===== src/rtl/trace_pkg.sv =====
// rtl/trace_pkg.sv - shared state encoding and saturating counter helper for the trace buffer
package trace_pkg;

  typedef enum logic [1:0] {
    IDLE    = 2'd0,
    CAPTURE = 2'd1,
    DONE    = 2'd2
  } state_t;

  // Increment that sticks at lim; callers pass their all-ones value as lim.
  function automatic logic [63:0] sat_inc(input logic [63:0] v, input logic [63:0] lim);
    return (v == lim) ? v : v + 64'd1;
  endfunction

endpackage


===== src/rtl/trace_fifo.sv =====
// rtl/trace_fifo.sv - first-word-fall-through FIFO with flush and explicit occupancy count
module trace_fifo
  import trace_pkg::*;
#(
  parameter int DATA_WIDTH = 32,
  parameter int DEPTH      = 16
) (
  input  logic                       clk,
  input  logic                       reset,
  input  logic                       push,
  input  logic                       pop,
  input  logic                       flush,
  input  logic [DATA_WIDTH-1:0]      wdata,
  output logic [DATA_WIDTH-1:0]      rdata,
  output logic                       full,
  output logic                       empty,
  output logic [$clog2(DEPTH):0]     count
);

  localparam int AW = $clog2(DEPTH);

  logic [DATA_WIDTH-1:0] mem [DEPTH];
  logic [AW-1:0]         wr_ptr;
  logic [AW-1:0]         rd_ptr;
  logic                  do_push;
  logic                  do_pop;

  assign empty   = (count == '0);
  assign full    = (count == (AW+1)'(DEPTH));
  assign do_pop  = pop && !empty;
  // A full FIFO still accepts a push when the head leaves in the same cycle.
  assign do_push = push && (!full || do_pop);
  // Gated so the data port reads zero whenever nothing is stored (e.g. out of reset).
  assign rdata   = empty ? '0 : mem[rd_ptr];

  always_ff @(posedge clk or posedge reset) begin
    if (reset) begin
      wr_ptr <= '0;
      rd_ptr <= '0;
      count  <= '0;
    end else if (flush) begin
      wr_ptr <= '0;
      rd_ptr <= '0;
      count  <= '0;
    end else begin
      if (do_push) wr_ptr <= wr_ptr + 1'b1;
      if (do_pop)  rd_ptr <= rd_ptr + 1'b1;
      count <= count + (AW+1)'(do_push) - (AW+1)'(do_pop);
    end
  end

  always_ff @(posedge clk) begin
    if (do_push && !flush) mem[wr_ptr] <= wdata;
  end

endmodule


===== src/rtl/debug_trace_buffer.sv =====
// rtl/debug_trace_buffer.sv - armed capture of the CPU debug word into a drainable trace FIFO
module debug_trace_buffer
  import trace_pkg::*;
#(
  parameter int DATA_WIDTH = 32,
  parameter int DEPTH      = 16,
  parameter int MAX_CYCLES = 10,
  parameter int CNT_WIDTH  = 16
) (
  input  logic                    clk,
  input  logic                    reset,
  input  logic                    start,
  input  logic                    stop,
  input  logic [DATA_WIDTH-1:0]   debug,
  output logic [DATA_WIDTH-1:0]   outData,
  output logic                    outValid,
  input  logic                    outReady,
  output logic                    capturing,
  output logic                    done,
  output logic                    overflow,
  output logic [CNT_WIDTH-1:0]    sampleCount,
  output logic [CNT_WIDTH-1:0]    dropCount,
  output logic [$clog2(DEPTH):0]  level
);

  localparam logic [63:0] CNT_MAX = 64'({CNT_WIDTH{1'b1}});

  state_t               state, state_next;
  logic                 push;
  logic                 flush;
  logic                 pop;
  logic                 fifo_full;
  logic                 fifo_empty;
  logic [CNT_WIDTH-1:0] sample_inc;
  logic [CNT_WIDTH-1:0] drop_inc;

  assign outValid   = !fifo_empty;
  assign pop        = outValid && outReady;
  assign capturing  = (state == CAPTURE);
  assign done       = (state == DONE);
  assign sample_inc = CNT_WIDTH'(sat_inc(64'(sampleCount), CNT_MAX));
  assign drop_inc   = CNT_WIDTH'(sat_inc(64'(dropCount), CNT_MAX));

  trace_fifo #(
    .DATA_WIDTH(DATA_WIDTH),
    .DEPTH     (DEPTH)
  ) u_fifo (
    .clk  (clk),
    .reset(reset),
    .push (push),
    .pop  (pop),
    .flush(flush),
    .wdata(debug),
    .rdata(outData),
    .full (fifo_full),
    .empty(fifo_empty),
    .count(level)
  );

  always_ff @(posedge clk or posedge reset) begin
    if (reset) state <= IDLE;
    else       state <= state_next;
  end

  always_comb begin
    state_next = state;
    push       = 1'b0;
    flush      = 1'b0;
    case (state)
      IDLE, DONE: begin
        if (start) begin
          flush      = 1'b1;
          state_next = CAPTURE;
        end
      end
      CAPTURE: begin
        if (stop) begin
          state_next = DONE;
        end else begin
          push = 1'b1;
          // The sample that reaches the limit is still taken; the run ends after it.
          if (MAX_CYCLES != 0 && 32'(sample_inc) == MAX_CYCLES) state_next = DONE;
        end
      end
      default: state_next = IDLE;
    endcase
  end

  always_ff @(posedge clk or posedge reset) begin
    if (reset) begin
      sampleCount <= '0;
      dropCount   <= '0;
      overflow    <= 1'b0;
    end else if (flush) begin
      sampleCount <= '0;
      dropCount   <= '0;
      overflow    <= 1'b0;
    end else if (push) begin
      sampleCount <= sample_inc;
      if (fifo_full && !pop) begin
        dropCount <= drop_inc;
        overflow  <= 1'b1;
      end
    end
  end

endmodule


===== config.mk =====
export PLATFORM = ihp-sg13g2
export DESIGN_NAME = debug_trace_buffer
export DESIGN_NICKNAME = d
export VERILOG_FILES = /design/src/rtl/trace_pkg.sv /design/src/rtl/trace_fifo.sv /design/src/rtl/debug_trace_buffer.sv
export SDC_FILE = /design/constraint.sdc
export NUM_CORES = 1
export LEC_CHECK = 0
export ABC_AREA = 1
export BUFFER_PORTS_ARGS = -buffer_cell sg13g2_buf_4
export CORE_UTILIZATION = 30
export DETAILED_ROUTE_END_ITERATION = 12
export PLACE_DENSITY = 0.45
export SLEW_MARGIN = 20
export SYNTH_ARGS = -nofsm -noshare
export SYNTH_HDL_FRONTEND = slang
export SYNTH_HIERARCHICAL = 1
export SYNTH_SLANG_ARGS = --single-unit
export TNS_END_PERCENT = 5

===== constraint.sdc =====
create_clock -name clk -period 4.4 [get_ports clk]
set_input_delay 0.22 -clock clk [delete_from_list [all_inputs] [get_ports clk]]
set_output_delay 0.22 -clock clk [all_outputs]
set_load 0.01 [all_outputs]

# ---- After elaboration in Yosys (flattened, before gate mapping)
# Memory sizes are Yosys's and may differ from the RTL's.
# Index checks and enable logic that the tools add are counted.
dict set report word_totals {
  register_bits 48
  mem_bits_rw 512
  in_bits 37
  elab_cells 69
  mem_count 1
}
# memory depth word_bits read_ports rd_ports_with_merged_regs wr line_no
set mem_list {}
lappend mem_list {u_fifo.mem 16 32 1 0 1 trace_fifo.sv:22} ;# logic [DATA_WIDTH-1:0] mem [DEPTH];
dict set report op_classes {
  n_addsub 6
  eq_ne 9
  muxes 26
  n_reduce_logical 20
}
# cell count
set ops {}
lappend ops {{16-bit two-way mux} 7}
lappend ops {{16-bit by 1-bit adder with 16-bit output (second input constant)} 2}
lappend ops {{16-bit == test (second input constant)} 2}
lappend ops {{32-bit two-way mux} 1}
lappend ops {{16-bit by 4-bit == test with 1-bit output (second input constant)} 1}
lappend ops {{4-bit two-way mux} 4}
lappend ops {{1-bit two-way mux} 9}
lappend ops {{4-bit by 1-bit adder with 4-bit output (second input constant)} 2}
lappend ops {{2-bit nonzero test} 4}
lappend ops {{2-bit two-way mux} 3}
lappend ops {{5-bit by 1-bit adder with 5-bit output} 1}
lappend ops {{5-bit == test (second input constant)} 1}
lappend ops {{1-bit logical AND} 5}
lappend ops {{5-bit logical NOT} 1}
lappend ops {{5-bit two-way mux} 1}
lappend ops {{5-bit by 1-bit subtractor with 5-bit output} 1}
lappend ops {{1-bit logical NOT} 4}
lappend ops {{2-bit case mux with 2 select lines} 1}
lappend ops {{2-bit AND reduction} 2}
lappend ops {{3-bit by 2-bit != test with 1-bit output (second input constant)} 1}
lappend ops {{3-bit AND reduction} 1}
lappend ops {{2-bit by 1-bit == test with 1-bit output (second input constant)} 1}
lappend ops {{2-bit == test (second input constant)} 1}
lappend ops {{2-bit logical NOT} 1}
lappend ops {{other kinds (4)} 4}

# ---- Depth between registers and ports, before layout
# Gate-level depths: netlist of the first run.
dict set report depth {
  depth_word 9
  mapped_depth 21
}

# ---- By module
# The synthesis of the first run kept the hierarchy.
# module instances cells_each area_each_um2 seq_area_each_um2
set by_module_without_submodules {}
lappend by_module_without_submodules {trace_fifo 1 2718 46210.1 25719.1}
lappend by_module_without_submodules {debug_trace_buffer 1 279 3714.1 1714.6}

# ---- Worst setup path before layout of the first run
# OpenSTA, ideal clock, no wires.
dict set report synth_path {
  path_kind {reg2reg}
  start {reg u_fifo.count[2]}
  end {mem u_fifo.mem[10][29]}
  setup_ns 0.126
  t_arrival_ns 1.784
  t_required_ns 4.274
  path_slack_ns 2.489
  path_stages_with_launch 22
  n_path_buf 6
  synth_period_minus_slack_ns 1.911
  cell_sequence {dfrbpq_1 -> buf_16 -> nor2_2 -> nand4_1 -> buf_4 -> inv_1 -> buf_1 -> inv_1 -> nand2_1 -> inv_1 -> buf_8 -> inv_1 -> nand4_1 -> nand2_2 -> nor2_2 -> nand2_2 -> nor2_2 -> nand2_2 -> buf_16 -> buf_16 -> nand2_1 -> o21ai_1}
}
dict set report synth_between {
  elab_chain_len 9
}
# element line_no
set synth_rtl {}
lappend synth_rtl {{from (decl)} trace_fifo.sv:17} ;# output logic [$clog2(DEPTH):0] count
lappend synth_rtl {{from (signal assigned)} trace_fifo.sv:48} ;# count <= count + (AW+1)'(do_push) - (AW+1)'(do_pop);
lappend synth_rtl {{5-bit logical NOT} trace_fifo.sv:28} ;# assign empty = (count == '0);
lappend synth_rtl {{via fifo_empty} debug_trace_buffer.sv:33} ;# logic fifo_empty;
lappend synth_rtl {{1-bit logical NOT} debug_trace_buffer.sv:37} ;# assign outValid = !fifo_empty;
lappend synth_rtl {{via outValid} debug_trace_buffer.sv:16} ;# output logic outValid,
lappend synth_rtl {{1-bit logical AND} debug_trace_buffer.sv:38} ;# assign pop = outValid && outReady;
lappend synth_rtl {{via pop} debug_trace_buffer.sv:31} ;# logic pop;
lappend synth_rtl {{1-bit logical AND} trace_fifo.sv:30} ;# assign do_pop = pop && !empty;
lappend synth_rtl {{1-bit logical OR} trace_fifo.sv:32} ;# assign do_push = push && (!full || do_pop);
lappend synth_rtl {{1-bit logical AND} trace_fifo.sv:32}
lappend synth_rtl {{1-bit logical AND} trace_fifo.sv:53} ;# if (do_push && !flush) mem[wr_ptr] <= wdata;
lappend synth_rtl {{1-bit two-way mux} trace_fifo.sv:53}
lappend synth_rtl {{1-bit two-way mux (implied by the code)} trace_fifo.sv:53}
lappend synth_rtl {{to (decl)} trace_fifo.sv:22}
# The timed path passes the listed nets, and every way through them passes these cells.

# ---- Worst setup path in the final report of the first run
dict set report layout_path {
  start {reg u_fifo.rd_ptr[1]}
  end {out outData[2]}
}
dict set report layout_between {
  elab_chain_len 2
}
# element line_no
set layout_rtl {}
lappend layout_rtl {{from (decl)} trace_fifo.sv:24} ;# logic [AW-1:0] rd_ptr;
lappend layout_rtl {{from (signal assigned)} trace_fifo.sv:47} ;# if (do_pop) rd_ptr <= rd_ptr + 1'b1;
lappend layout_rtl {{memory 16 x 32 bit} --}
lappend layout_rtl {{32-bit two-way mux} trace_fifo.sv:34} ;# assign rdata = empty ? '0 : mem[rd_ptr];
lappend layout_rtl {{to (decl)} debug_trace_buffer.sv:15} ;# output logic [DATA_WIDTH-1:0] outData,
# No other way between the ends.

==> reports/results.tsv, run 1 <==
stage	metric	value	unit
setup_path	end_kind	output pin	
logic_synthesis	yosysWarnings	4	
setup_path	worstSetupPathType	reg2out	
floorplan	die_w	443	um
status	status	complete, but fails checks	
timing	final.setup_skew	11.6	ps
setup_path	reg2reg_depth	16	
placement	place.gp.congestion	0.468	
grt	grt_max_degree	17	
clocking	cts-root-buf	buf_16	
placement	dpl.hpwl	84500	um
timing	max-slew-margin-rel	73.5	%
timing	report.final.slew_viol_count	0	
clocking	postCtsSetupRepairBufs	0	
timing	fin_ws	1490	ps
logic_synthesis	synth_area_per_cell	16.7	sq um
timing	finalSetupTns	0	ps
clocking	max-clock-path-buffers	3	
placement	pre_cts_slack	1590	ps
logic_synthesis	synth_top_area_cell	dfrbpq_1	
setup_path	worstPathArrival	2690	ps
layout	syn_to_final_growth	16.6	%
grt	grt_use_total	7.29	%
pwr	power_leakage	6910	nW
clocking	cts_tree	built	
logic_synthesis	ys_ff_latch	560	
grt	antenna_found_initial	0	
timing	period_needed	2910	ps
setup_path	required	4180	ps
route	routed-via-count	21600	
route	drtIter0Drc	731	
clocking	cts.repair.resized	0	
route	viasPerCell	5.65	
setup_path	critPathLaunch	u_fifo/rd_ptr[1]	
floorplan	die_area	196000	sq um
timing	fin_hold_ws	112	ps
pwr	p_per_area	268	nW/um^2
layout	num_antenna_cells	0	
placement	portBuffers	109	
floorplan	io_pins	110	
grt	grt_pass1_wl	164000	um
run	maxCapViolations	0	
setup_path	r2r_start	u_fifo/count[2]	
layout	nets	3859	
timing	drv_fanout	1	
floorplan	n_tap_cell	0	
floorplan	core_area	165000	sq um
clocking	cts-buffers-inserted	87	
logic_synthesis	syn_inst	2997	
logic_synthesis	netlist_area	49900	sq um
clocking	clock_latency	340	ps
setup_path	crit_fanout	7	
setup_path	crit_slowest_cell	nor2_1	
layout	drive_gt1_share	6.32	%
setup_path	critical_path.endpoint	outData[2]	
min_path	hold_path_class	in2reg	
timing	hold_viol	0	
grt	grt_pass1_vias	22400	
timing	setup-violations-final	0	
clocking	cts_sinks	560	
timing	final_min_period_over_clock_period	66.1	%
route	drc_errors	0	
route	avgRoutedWirePerCell	29.0	um
floorplan	fp-row-count	107	
pwr	ir_drop	0.0138	V
logic_synthesis	ys_seq_area_share	55.0	%
clocking	cts_hold_buf	4	
timing	rsz0062_at_grt	false	
setup_path	cp-start-kind	register	
logic_synthesis	synth_top_area_share	55.0	%
grt	gr-total-overflow	0	
clocking	clk_pin_slew	30	ps
setup_path	r2r_end	u_fifo/mem[12][29]	
setup_path	ff2ff_setup_slack	1650	ps
floorplan	initial_core_util	30.3	%
setup_path	crit_chain	inv_1 > nor2_1 > buf_1 > buf_1 > a22oi_1 > nand3_1 > nand3_1 > a21oi_1 > buf_4	
route	drtPass1Iterations	4	
route	ant_nets	0	
floorplan	die_h	443	um
status	violations	fanout limit	
clocking	cts-htree-levels	4	
logic_synthesis	netlist_top_cells_area	dfrbpq_1, o21ai_1, nand2_1, a21oi_1, buf_16	
route	wl	111000	um
logic_synthesis	synth_cell_types	32	
timing	clock.fmax	0.344	GHz
timing	tightest_slew	664	ps
setup_path	critPathMaxStageDelay	560	ps
==> logic make-up after synthesis <==
logic type	after synthesis	share of synthesized area, %
AOI/OAI and AO/OA	1017	19.1
xor gates and xnor gates	11	0.320
buffers and inverters	483	10.9
DFF	560	55.0
muxes	19	0.691
other	1	0.0145
and+or+nand+nor	906	14.1
==> cells in the mapped netlist (all sizes together) <==
library cell and instances:
tiehi 1, nand3b 1, nand3 67, a21o 6, dfrbpq 560, nand2 693
and3 2, o21ai 686, buf 256, a221oi 43, and2 1, nand2b 5
xnor2 11, inv 227, a21oi 260, nor2 52, nor4 2, mux2 19
nand4 30, a22oi 22, nor3 25, nor2b 28
==> critical path, delay by kind of cell, from the launching register on <==
kind,cells,cell delay [ps]
flops,1,240
compound gates,2,410
buf+inv,4,990
simple gates,3,700
==> state kept, by name (all words and copies together) (netlist names) <==
register	count
u_fifo/wr_ptr	4
dropCount	16
u_fifo/rd_ptr	4
state	2
overflow	1
u_fifo/mem	512
u_fifo/count	5
sampleCount	16
==> cell usage in the layout, fill, tap and decap left out, drive strengths merged <==
cell type    instances
a21oi              260
and2                 1
dfrbpq             560
nand3               67
mux2                19
inv                227
nand3b               1
nand4               30
o21ai              686
nor2b               28
nor3                25
and3                 2
a22oi               22
tiehi              512
dlygate4sd3          4
a221oi              43
nor4                 2
nand2b               5
nor2                52
a21o                 6
buf                574
xnor2               11
nand2              693
==> how the worst min path moves through the flow <==
stage,start,endpoint,cells past startpoint
floorplan,u_fifo/mem[11][13],u_fifo/mem[11][13],2
CTS,debug[0],u_fifo/mem[2][0],3
global placement,u_fifo/mem[1][9],u_fifo/mem[1][9],2
finish,debug[1],u_fifo/mem[10][1],3
global route,debug[1],u_fifo/mem[10][1],3
detailed placement,u_fifo/mem[7][25],u_fifo/mem[7][25],2
==> through the flow <==
stage / instance area (sq um) / cells / utilization, % / power [W]
3_3_place_gp: 53700 / 3729 / 32.6 / 0.0109
6_report: 58200 / 3830 / 35.3 / 0.0156
4_1_cts: 58200 / 3830 / 35.3 / 0.0158
3_5_place_dp: 53700 / 3729 / 32.6 / 0.0109
2_1_floorplan: 53600 / 3508 / - / 0.00960
5_1_grt: 58200 / 3830 / 35.3 / 0.0163
==> layout make-up <==
cell class | instances | area (sq um)
clock buffer | 97 | 4400
fill | 10800 | 107000
inverter | 227 | 1250
multi-input combinational | 1953 | 17100
sequential | 560 | 27400
tie | 512 | 3720
timing repair buffer | 481 | 4330
==> per-layer routing <==
layer   wire, um  track usage (%)  up-vias  part of all wire (%)
Metal1         -                -    11600                     -
Metal2     56800             16.5     9803                    51
Metal3     53100             13.0      198                    48
Metal4      1270                0        0                   1.1
Metal5         0                0        -                     0
==> where the power goes <==
group | switching, W | internal (W)
sequential | 0.000222 | 0.00766
combinational | 0.00185 | 0.00103
clock | 0.00163 | 0.00320
total | 0.00370 | 0.0119
No activity file was read; power rests on OpenSTA's default activity.
==> run 2: changes to the inputs <==
Clock period 4.4 ns to 2.8 ns, I/O delays scaled along.
==> run 2 against run 1 <==
The run still ends with fanout limit unresolved. Clock power increased by 58%. Clock skew fell by 3.6 ps. Worst hold slack got worse by 51 ps. Critical path type unchanged. Critical endpoint is now outData[17]. Sequential power rose by 57%. Count of clock-buffer cells in the layout is the same. Largest power group unchanged. Highest routed layer unchanged. Final cell count up 1.1%. Final area rose by 1.1%.
==> reports/results.tsv, run 2 (synthesized netlist as in run 1, its figures left out) <==
stage	metric	value	unit	change
timing	hold_viol	0		unchanged
setup_path	worstSetupPathType	reg2out		
layout	num_antenna_cells	0		unchanged
timing	rsz0062_at_grt	false		
grt	gr-total-overflow	0		unchanged
run	maxCapViolations	0		unchanged
pwr	power_leakage	6900	nW	-0.16%
layout	largest-register	u_fifo/mem		
setup_path	required	2660	ps	-1520 ps
clocking	cts_sinks	560		unchanged
clocking	cts-htree-levels	4		unchanged
setup_path	crit_family	buffers and inverters		
route	wl	112000	um	+1.0%
status	status	complete, but fails checks		
grt	grt_pass1_wl	166000	um	+0.97%
pwr	p_int	0.0188	W	+58%
floorplan	initial_core_util	30.3	%	unchanged
setup_path	worstPathArrival	2350	ps	-340 ps
timing	setup-violations-final	0		unchanged
timing	period_needed	2490	ps	
route	drc_errors	0		unchanged
grt	grt_pass1_vias	22600		+1.1%
layout	syn_to_final_growth	17.8	%	
pwr	power	0.0247	W	+58%
layout	final_cell_mix	o21ai_1, nand2_1, dfrbpq_1, tiehi, buf_1		
layout	final_common_cell	o21ai_1		
floorplan	die_h	443	um	unchanged
setup_path	crit_chain	inv_1 > buf_2 > buf_1 > buf_1 > nand2_1 > a221oi_1 > o21ai_1 > a21oi_1 > buf_4		
route	viasPerCell	5.61		-0.70%
floorplan	io_pins	110		unchanged
setup_path	crit_slowest_cell	dfrbpq_1		
floorplan	n_tap_cell	0		unchanged
floorplan	fp-row-count	107		unchanged
layout	stdcell_count	3874		+1.1%
clocking	postCtsSetupRepairBufs	0		unchanged
clocking	max-clock-path-buffers	3		unchanged
pwr	ir_drop	0.0167	V	+21%
clocking	clock_latency	340	ps	about the same
layout	fillers	10700		-0.87%
grt	grt_use_total	7.38	%	+0.090 points
status	violations	fanout limit		
layout	nets	3903		+1.1%
floorplan	die_w	443	um	unchanged
timing	drv_fanout	1		unchanged
placement	dpl.hpwl	85100	um	+0.74%
pwr	switchingPower	0.00591	W	+60%
floorplan	core_area	165000	sq um	unchanged
setup_path	path_common_cell	buf_1		
setup_path	crit_buf_inv	5		+1
placement	place.gp.congestion	0.464		-0.77%
clocking	cts_tree	built		
setup_path	critPathMaxStageDelay	350	ps	-210 ps
pwr	p_per_area	420	nW/um^2	+57%
min_path	hold_path_class	in2reg		
timing	clock.fmax	0.402	GHz	
clocking	cts-buffers-inserted	87		unchanged
timing	report.final.slew_viol_count	0		unchanged
clocking	clk_pin_slew	30	ps	about the same
pwr	p_seq_share	50.3	%	-0.3 points
timing	tightest_slew	514	ps	-150 ps
timing	max-slew-margin-rel	79.5	%	+6.0 points
pwr	combPwrFrac	18.8	%	+0.3 points
pwr	clkPwrFrac	30.9	%	about the same
route	ant_nets	0		unchanged
grt	antenna_found_initial	1		+1
floorplan	die_area	196000	sq um	unchanged
layout	final_util	35.7	%	+0.38 points
route	avgRoutedWirePerCell	29.0	um	-0.13%
route	routed-via-count	21700		+0.44%
route	drtPass1Iterations	4		unchanged
timing	fin_hold_ws	60.8	ps	-51.0 ps
layout	largest_reg_flops	512		unchanged
grt	grt_max_degree	17		unchanged
placement	portBuffers	109		unchanged
layout	drive_gt1_share	7.59	%	+1.3 points
timing	final.setup_skew	7.98	ps	-3.58 ps
pwr	switching_share	23.9	%	+0.19 points
timing	final_min_period_over_clock_period	88.8	%	
setup_path	crit_fanout	8		+1
timing	finalSetupTns	0	ps	unchanged
clocking	cts-root-buf	buf_16		
setup_path	cp-start-kind	register		
placement	dp_cells	3760		+0.83%
setup_path	end_kind	output pin		
route	drtIter0Drc	891		+22%
layout	largestRegisters	u_fifo/mem: 512 flops, dropCount: 16 flops, sampleCount: 16 flops		
## run 2: changes by cell type in the layout (fill, tap and decap cells not counted), sizes merged
cell / delta
buf: +31
dlygate4sd3: +13
## run 2: what timing repair did
item / in CTS / in global routing
setup endpoints to repair: 1 / 9
endpoints found under the hold margin: 30 / 0
gates resized for setup: 1 / 2
hold buffers: 17 / 0
## run 2: stage by stage
stage	setup WS, ps	instance area (sq um)
2_1_floorplan	889	53600
3_3_place_gp	467	54100
5_1_grt	6.45	58800
6_report	314	58800
4_1_cts	40.8	58800
3_5_place_dp	450	54100
## run 2: per-layer routing
metal / vias up / wire length (um) / track usage, %
Metal5: - / 0 / 0
Metal4: 0 / 885 / 0
Metal3: 145 / 53100 / 13.0
Metal2: 9866 / 58300 / 16.8
Metal1: 11700 / - / -
## run 2: final timing paths
kind                       cells after the start              start  slack, ps                 to
min reg2reg                                    2  u_fifo/mem[2][10]        280  u_fifo/mem[2][10]
min in group asynchronous                      3              reset        430     sampleCount[4]
max reg2reg                                   15    u_fifo/count[2]        500   u_fifo/mem[0][3]
max                                            9   u_fifo/rd_ptr[2]        310        outData[17]
min                                            3          debug[29]         60  u_fifo/mem[6][29]
max in group asynchronous                      6              reset       1650      dropCount[12]
## run 2: tightest hold or removal path: stages
cell and delay [ps]:
buf_4 70, inv_1 80, o21ai_1 80
## run 2: final cells by class
cell class                      count  area, sq um  share of cell area (%)
Inverter                          227         1250                    2.13
Timing Repair Buffer              525         4940                    8.40
Sequential cell                   560        27400                    46.6
Multi-Input combinational cell   1953        17100                    29.0
Clock buffer                       97         4400                    7.48
Tie cell                          512         3720                    6.32
## run 2: power groups by stage
stage | combinational, W | sequential (W) | clock, W
after floorplan | 0.00272 | 0.0124 | 0
after global placement | 0.00476 | 0.0125 | 0
after detailed placement | 0.00476 | 0.0125 | 0
after CTS | 0.00479 | 0.0124 | 0.00773
after global routing | 0.00527 | 0.0125 | 0.00802
final | 0.00465 | 0.0124 | 0.00762
==> run 3: changes to the inputs <==
Settings changed: BUFFER_PORTS_ARGS -buffer_cell sg13g2_buf_4 to unset, DONT_BUFFER_PORTS set to 1, PLACE_DENSITY 0.45 to 0.44.
==> run 3 against run 2 <==
The flow still finishes with violations (fanout limit). Via count down 0.12%. Fmax rose by 1.7%. First-iteration DRC count fell by 11%. Flip-flop and latch count stayed put. Global-route usage up 0.055 points. Sequential power about the same. Final area decreased by 1.7%. Clock skew rose by 12 ps. Largest power group unchanged.
==> reports/results.tsv, run 3 (synthesized netlist as in run 1, its figures left out) <==
stage	metric	value	unit	change
layout	nets	3841		-1.6%
grt	grt_busiest_layer	Metal2		
placement	place.gp.congestion	0.467		+0.45%
floorplan	core_area	165000	sq um	unchanged
floorplan	die_w	443	um	unchanged
timing	rsz0062_at_grt	false		
timing	clock.fmax	0.409	GHz	+1.7%
run	maxCapViolations	0		unchanged
setup_path	cp_num_cells	18		+9
clocking	cts-root-buf	buf_16		
layout	drive_gt1_share	5.54	%	-2.1 points
grt	grt_pass1_wl	166000	um	+0.15%
route	drtPass1Iterations	8		+4
timing	hold_viol	0		unchanged
setup_path	worstSetupPathType	reg2reg		
timing	setup-violations-final	0		unchanged
timing	period_needed	2450	ps	-41.0 ps
clocking	clk_pin_slew	30	ps	about the same
setup_path	crit_chain	inv_1 > nand4_1 > inv_1 > inv_1 > nand2_1 > inv_1 > inv_1 > nand4_1 > nand2_2 > nor2_2 > buf_1 > buf_1 > nand3_1 > buf_2 > buf_2 > buf_1 > nand2_1 > o21ai_1		
clocking	cts-htree-levels	4		unchanged
setup_path	worstPathArrival	2650	ps	+300 ps
placement	post_dp_cell_area	53000	sq um	-2.2%
clocking	cts-buffers-inserted	87		unchanged
pwr	switching_share	23.9	%	about the same
layout	syn_to_final_growth	15.7	%	
setup_path	critPathMaxStageDelay	310	ps	-40 ps
route	routed-via-count	21700		-0.12%
layout	num_antenna_cells	0		unchanged
route	viasPerCell	5.69		+1.5%
route	wl	113000	um	+0.76%
pwr	combPwrFrac	17.5	%	-1.3 points
placement	portBuffers	0		-100%
clocking	clock_latency	350	ps	about the same
clocking	cts_tree	built		
floorplan	die_area	196000	sq um	unchanged
route	ant_nets	0		unchanged
floorplan	n_tap_cell	0		unchanged
pwr	p_int	0.0185	W	-1.5%
timing	drv_fanout	1		unchanged
floorplan	initial_core_util	30.3	%	unchanged
setup_path	required	3000	ps	+340 ps
pwr	p_per_area	421	nW/um^2	+0.28%
timing	final_min_period_over_clock_period	87.3	%	-1.5 points
pwr	p_seq_share	51.1	%	+0.8 points
setup_path	path_common_cell	inv_1		
status	status	complete, but fails checks		
grt	grt_use_total	7.43	%	+0.055 points
grt	grtUsagemetal2	16.9	%	+0.055 points
floorplan	die_h	443	um	unchanged
layout	largest_reg_flops	512		unchanged
setup_path	cp-start-kind	register		
grt	antenna_found_initial	1		unchanged
route	avgRoutedWirePerCell	29.7	um	+2.4%
timing	max-slew-margin-rel	85.0	%	+5.5 points
route	drc_errors	0		unchanged
grt	gr-total-overflow	0		unchanged
setup_path	crit_family	buffers and inverters		
setup_path	crit_fanout	8		unchanged
layout	final_cell_mix	o21ai_1, nand2_1, dfrbpq_1, tiehi, buf_1		
grt	metal3_usage	13.1	%	+0.15 points
layout	design_area	57800	sq um	-1.7%
pwr	ir_drop	0.0222	V	+34%
layout	largestRegisters	u_fifo/mem: 512 flops, dropCount: 16 flops, sampleCount: 16 flops		
grt	grt_pass1_vias	22400		-1.1%
floorplan	fp-row-count	107		unchanged
setup_path	crit_buf_inv	10		+5
setup_path	reg2reg_depth	18		+3
layout	fillers	10800		+0.73%
pwr	power_leakage	6930	nW	+0.50%
grt	metal4_usage	0	%	unchanged
layout	largest-register	u_fifo/mem		
timing	finalSetupTns	0	ps	unchanged
timing	final.setup_skew	19.8	ps	+11.8 ps
min_path	hold_path_class	in2reg		
status	violations	fanout limit		
route	drtIter0Drc	792		-11%
clocking	cts_sinks	560		unchanged
floorplan	io_pins	110		unchanged
layout	final_common_cell	o21ai_1		
min_path	holdPathStages	2		-1
setup_path	end_kind	register		
clocking	max-clock-path-buffers	3		unchanged
pwr	switchingPower	0.00582	W	-1.4%
timing	report.final.slew_viol_count	0		unchanged
grt	grt_max_degree	17		unchanged
timing	tightest_slew	376	ps	-139 ps
setup_path	crit_slowest_cell	nand4_1		
placement	dpl.hpwl	85700	um	+0.63%
pwr	clkPwrFrac	31.4	%	+0.5 points
[run 3: area by class of cell]
type | count | area [sq um] | share of cell area (%)
clock buffers | 97 | 4400 | 7.61
inverters | 227 | 1250 | 2.17
multi-input cells | 1953 | 17100 | 29.5
flip-flops and latches | 560 | 27400 | 47.5
tie cells | 512 | 3720 | 6.43
repair buffers | 463 | 3920 | 6.78
[run 3: power by group through the flow]
stage | logic (W) | registers (W) | clock network [W]
floorplan | 0.00272 | 0.0124 | 0
global placement | 0.00436 | 0.0125 | 0
detailed placement | 0.00436 | 0.0125 | 0
CTS | 0.00440 | 0.0124 | 0.00773
global route | 0.00491 | 0.0125 | 0.00802
finish | 0.00427 | 0.0124 | 0.00763
[run 3: worst paths after layout]
| check | slack (ps) | from | to |
|---|---|---|---|
| worst max-delay path | 350 | u_fifo/count[4] | u_fifo/mem[11][9] |
| worst min-delay path | 40 | debug[0] | u_fifo/mem[14][0] |
| worst max register to register | 350 | u_fifo/count[4] | u_fifo/mem[11][9] |
| worst min register to register | 280 | u_fifo/mem[10][12] | u_fifo/mem[10][12] |
| max in group asynchronous | 1590 | reset | sampleCount[2] |
| min in group asynchronous | 510 | reset | u_fifo/count[4] |
[run 3: layer usage]
layer,vias up,wire (um)
Metal3,178,54000
Metal2,9937,57800
Metal1,11600,-
Metal5,-,0
Metal4,0,1340
[run 3: repair_timing]
| item | 4_1_cts | 5_1_grt |
|---|---|---|
| hold buffers | 25 | 0 |
| endpoints found under the setup margin | 0 | 17 |
| endpoints found under the hold margin | 72 | 0 |
| resized for setup | 0 | 11 |
| setup buffers | 0 | 0 |
[run 3: worst reg2reg max path, stage delays in order, from the launching register on]
cell	delay, ps
dfrbpq_1	250
inv_1	90
nand4_1	310
inv_1	100
inv_1	50
nand2_1	50
inv_1	90
inv_1	50
nand4_1	160
nand2_2	120
nor2_2	90
buf_1	160
buf_1	120
nand3_1	80
buf_2	140
buf_2	140
buf_1	180
nand2_1	80
o21ai_1	40
[run 3: metrics by stage]
step | worst slack [ps] | total power, W | util [%] | cells | hold slack (ps)
final | 355 | 0.0243 | 35.1 | 3812 | 44.7
after global routing | 6.78 | 0.0254 | 35.1 | 3812 | 13.3
after CTS | 65.9 | 0.0246 | 35.0 | 3812 | 1.88
after detailed placement | 313 | 0.0169 | 32.1 | 3690 | 280
after global placement | 371 | 0.0169 | 32.1 | 3690 | 277
after floorplan | 889 | 0.0151 | - | 3508 | 265
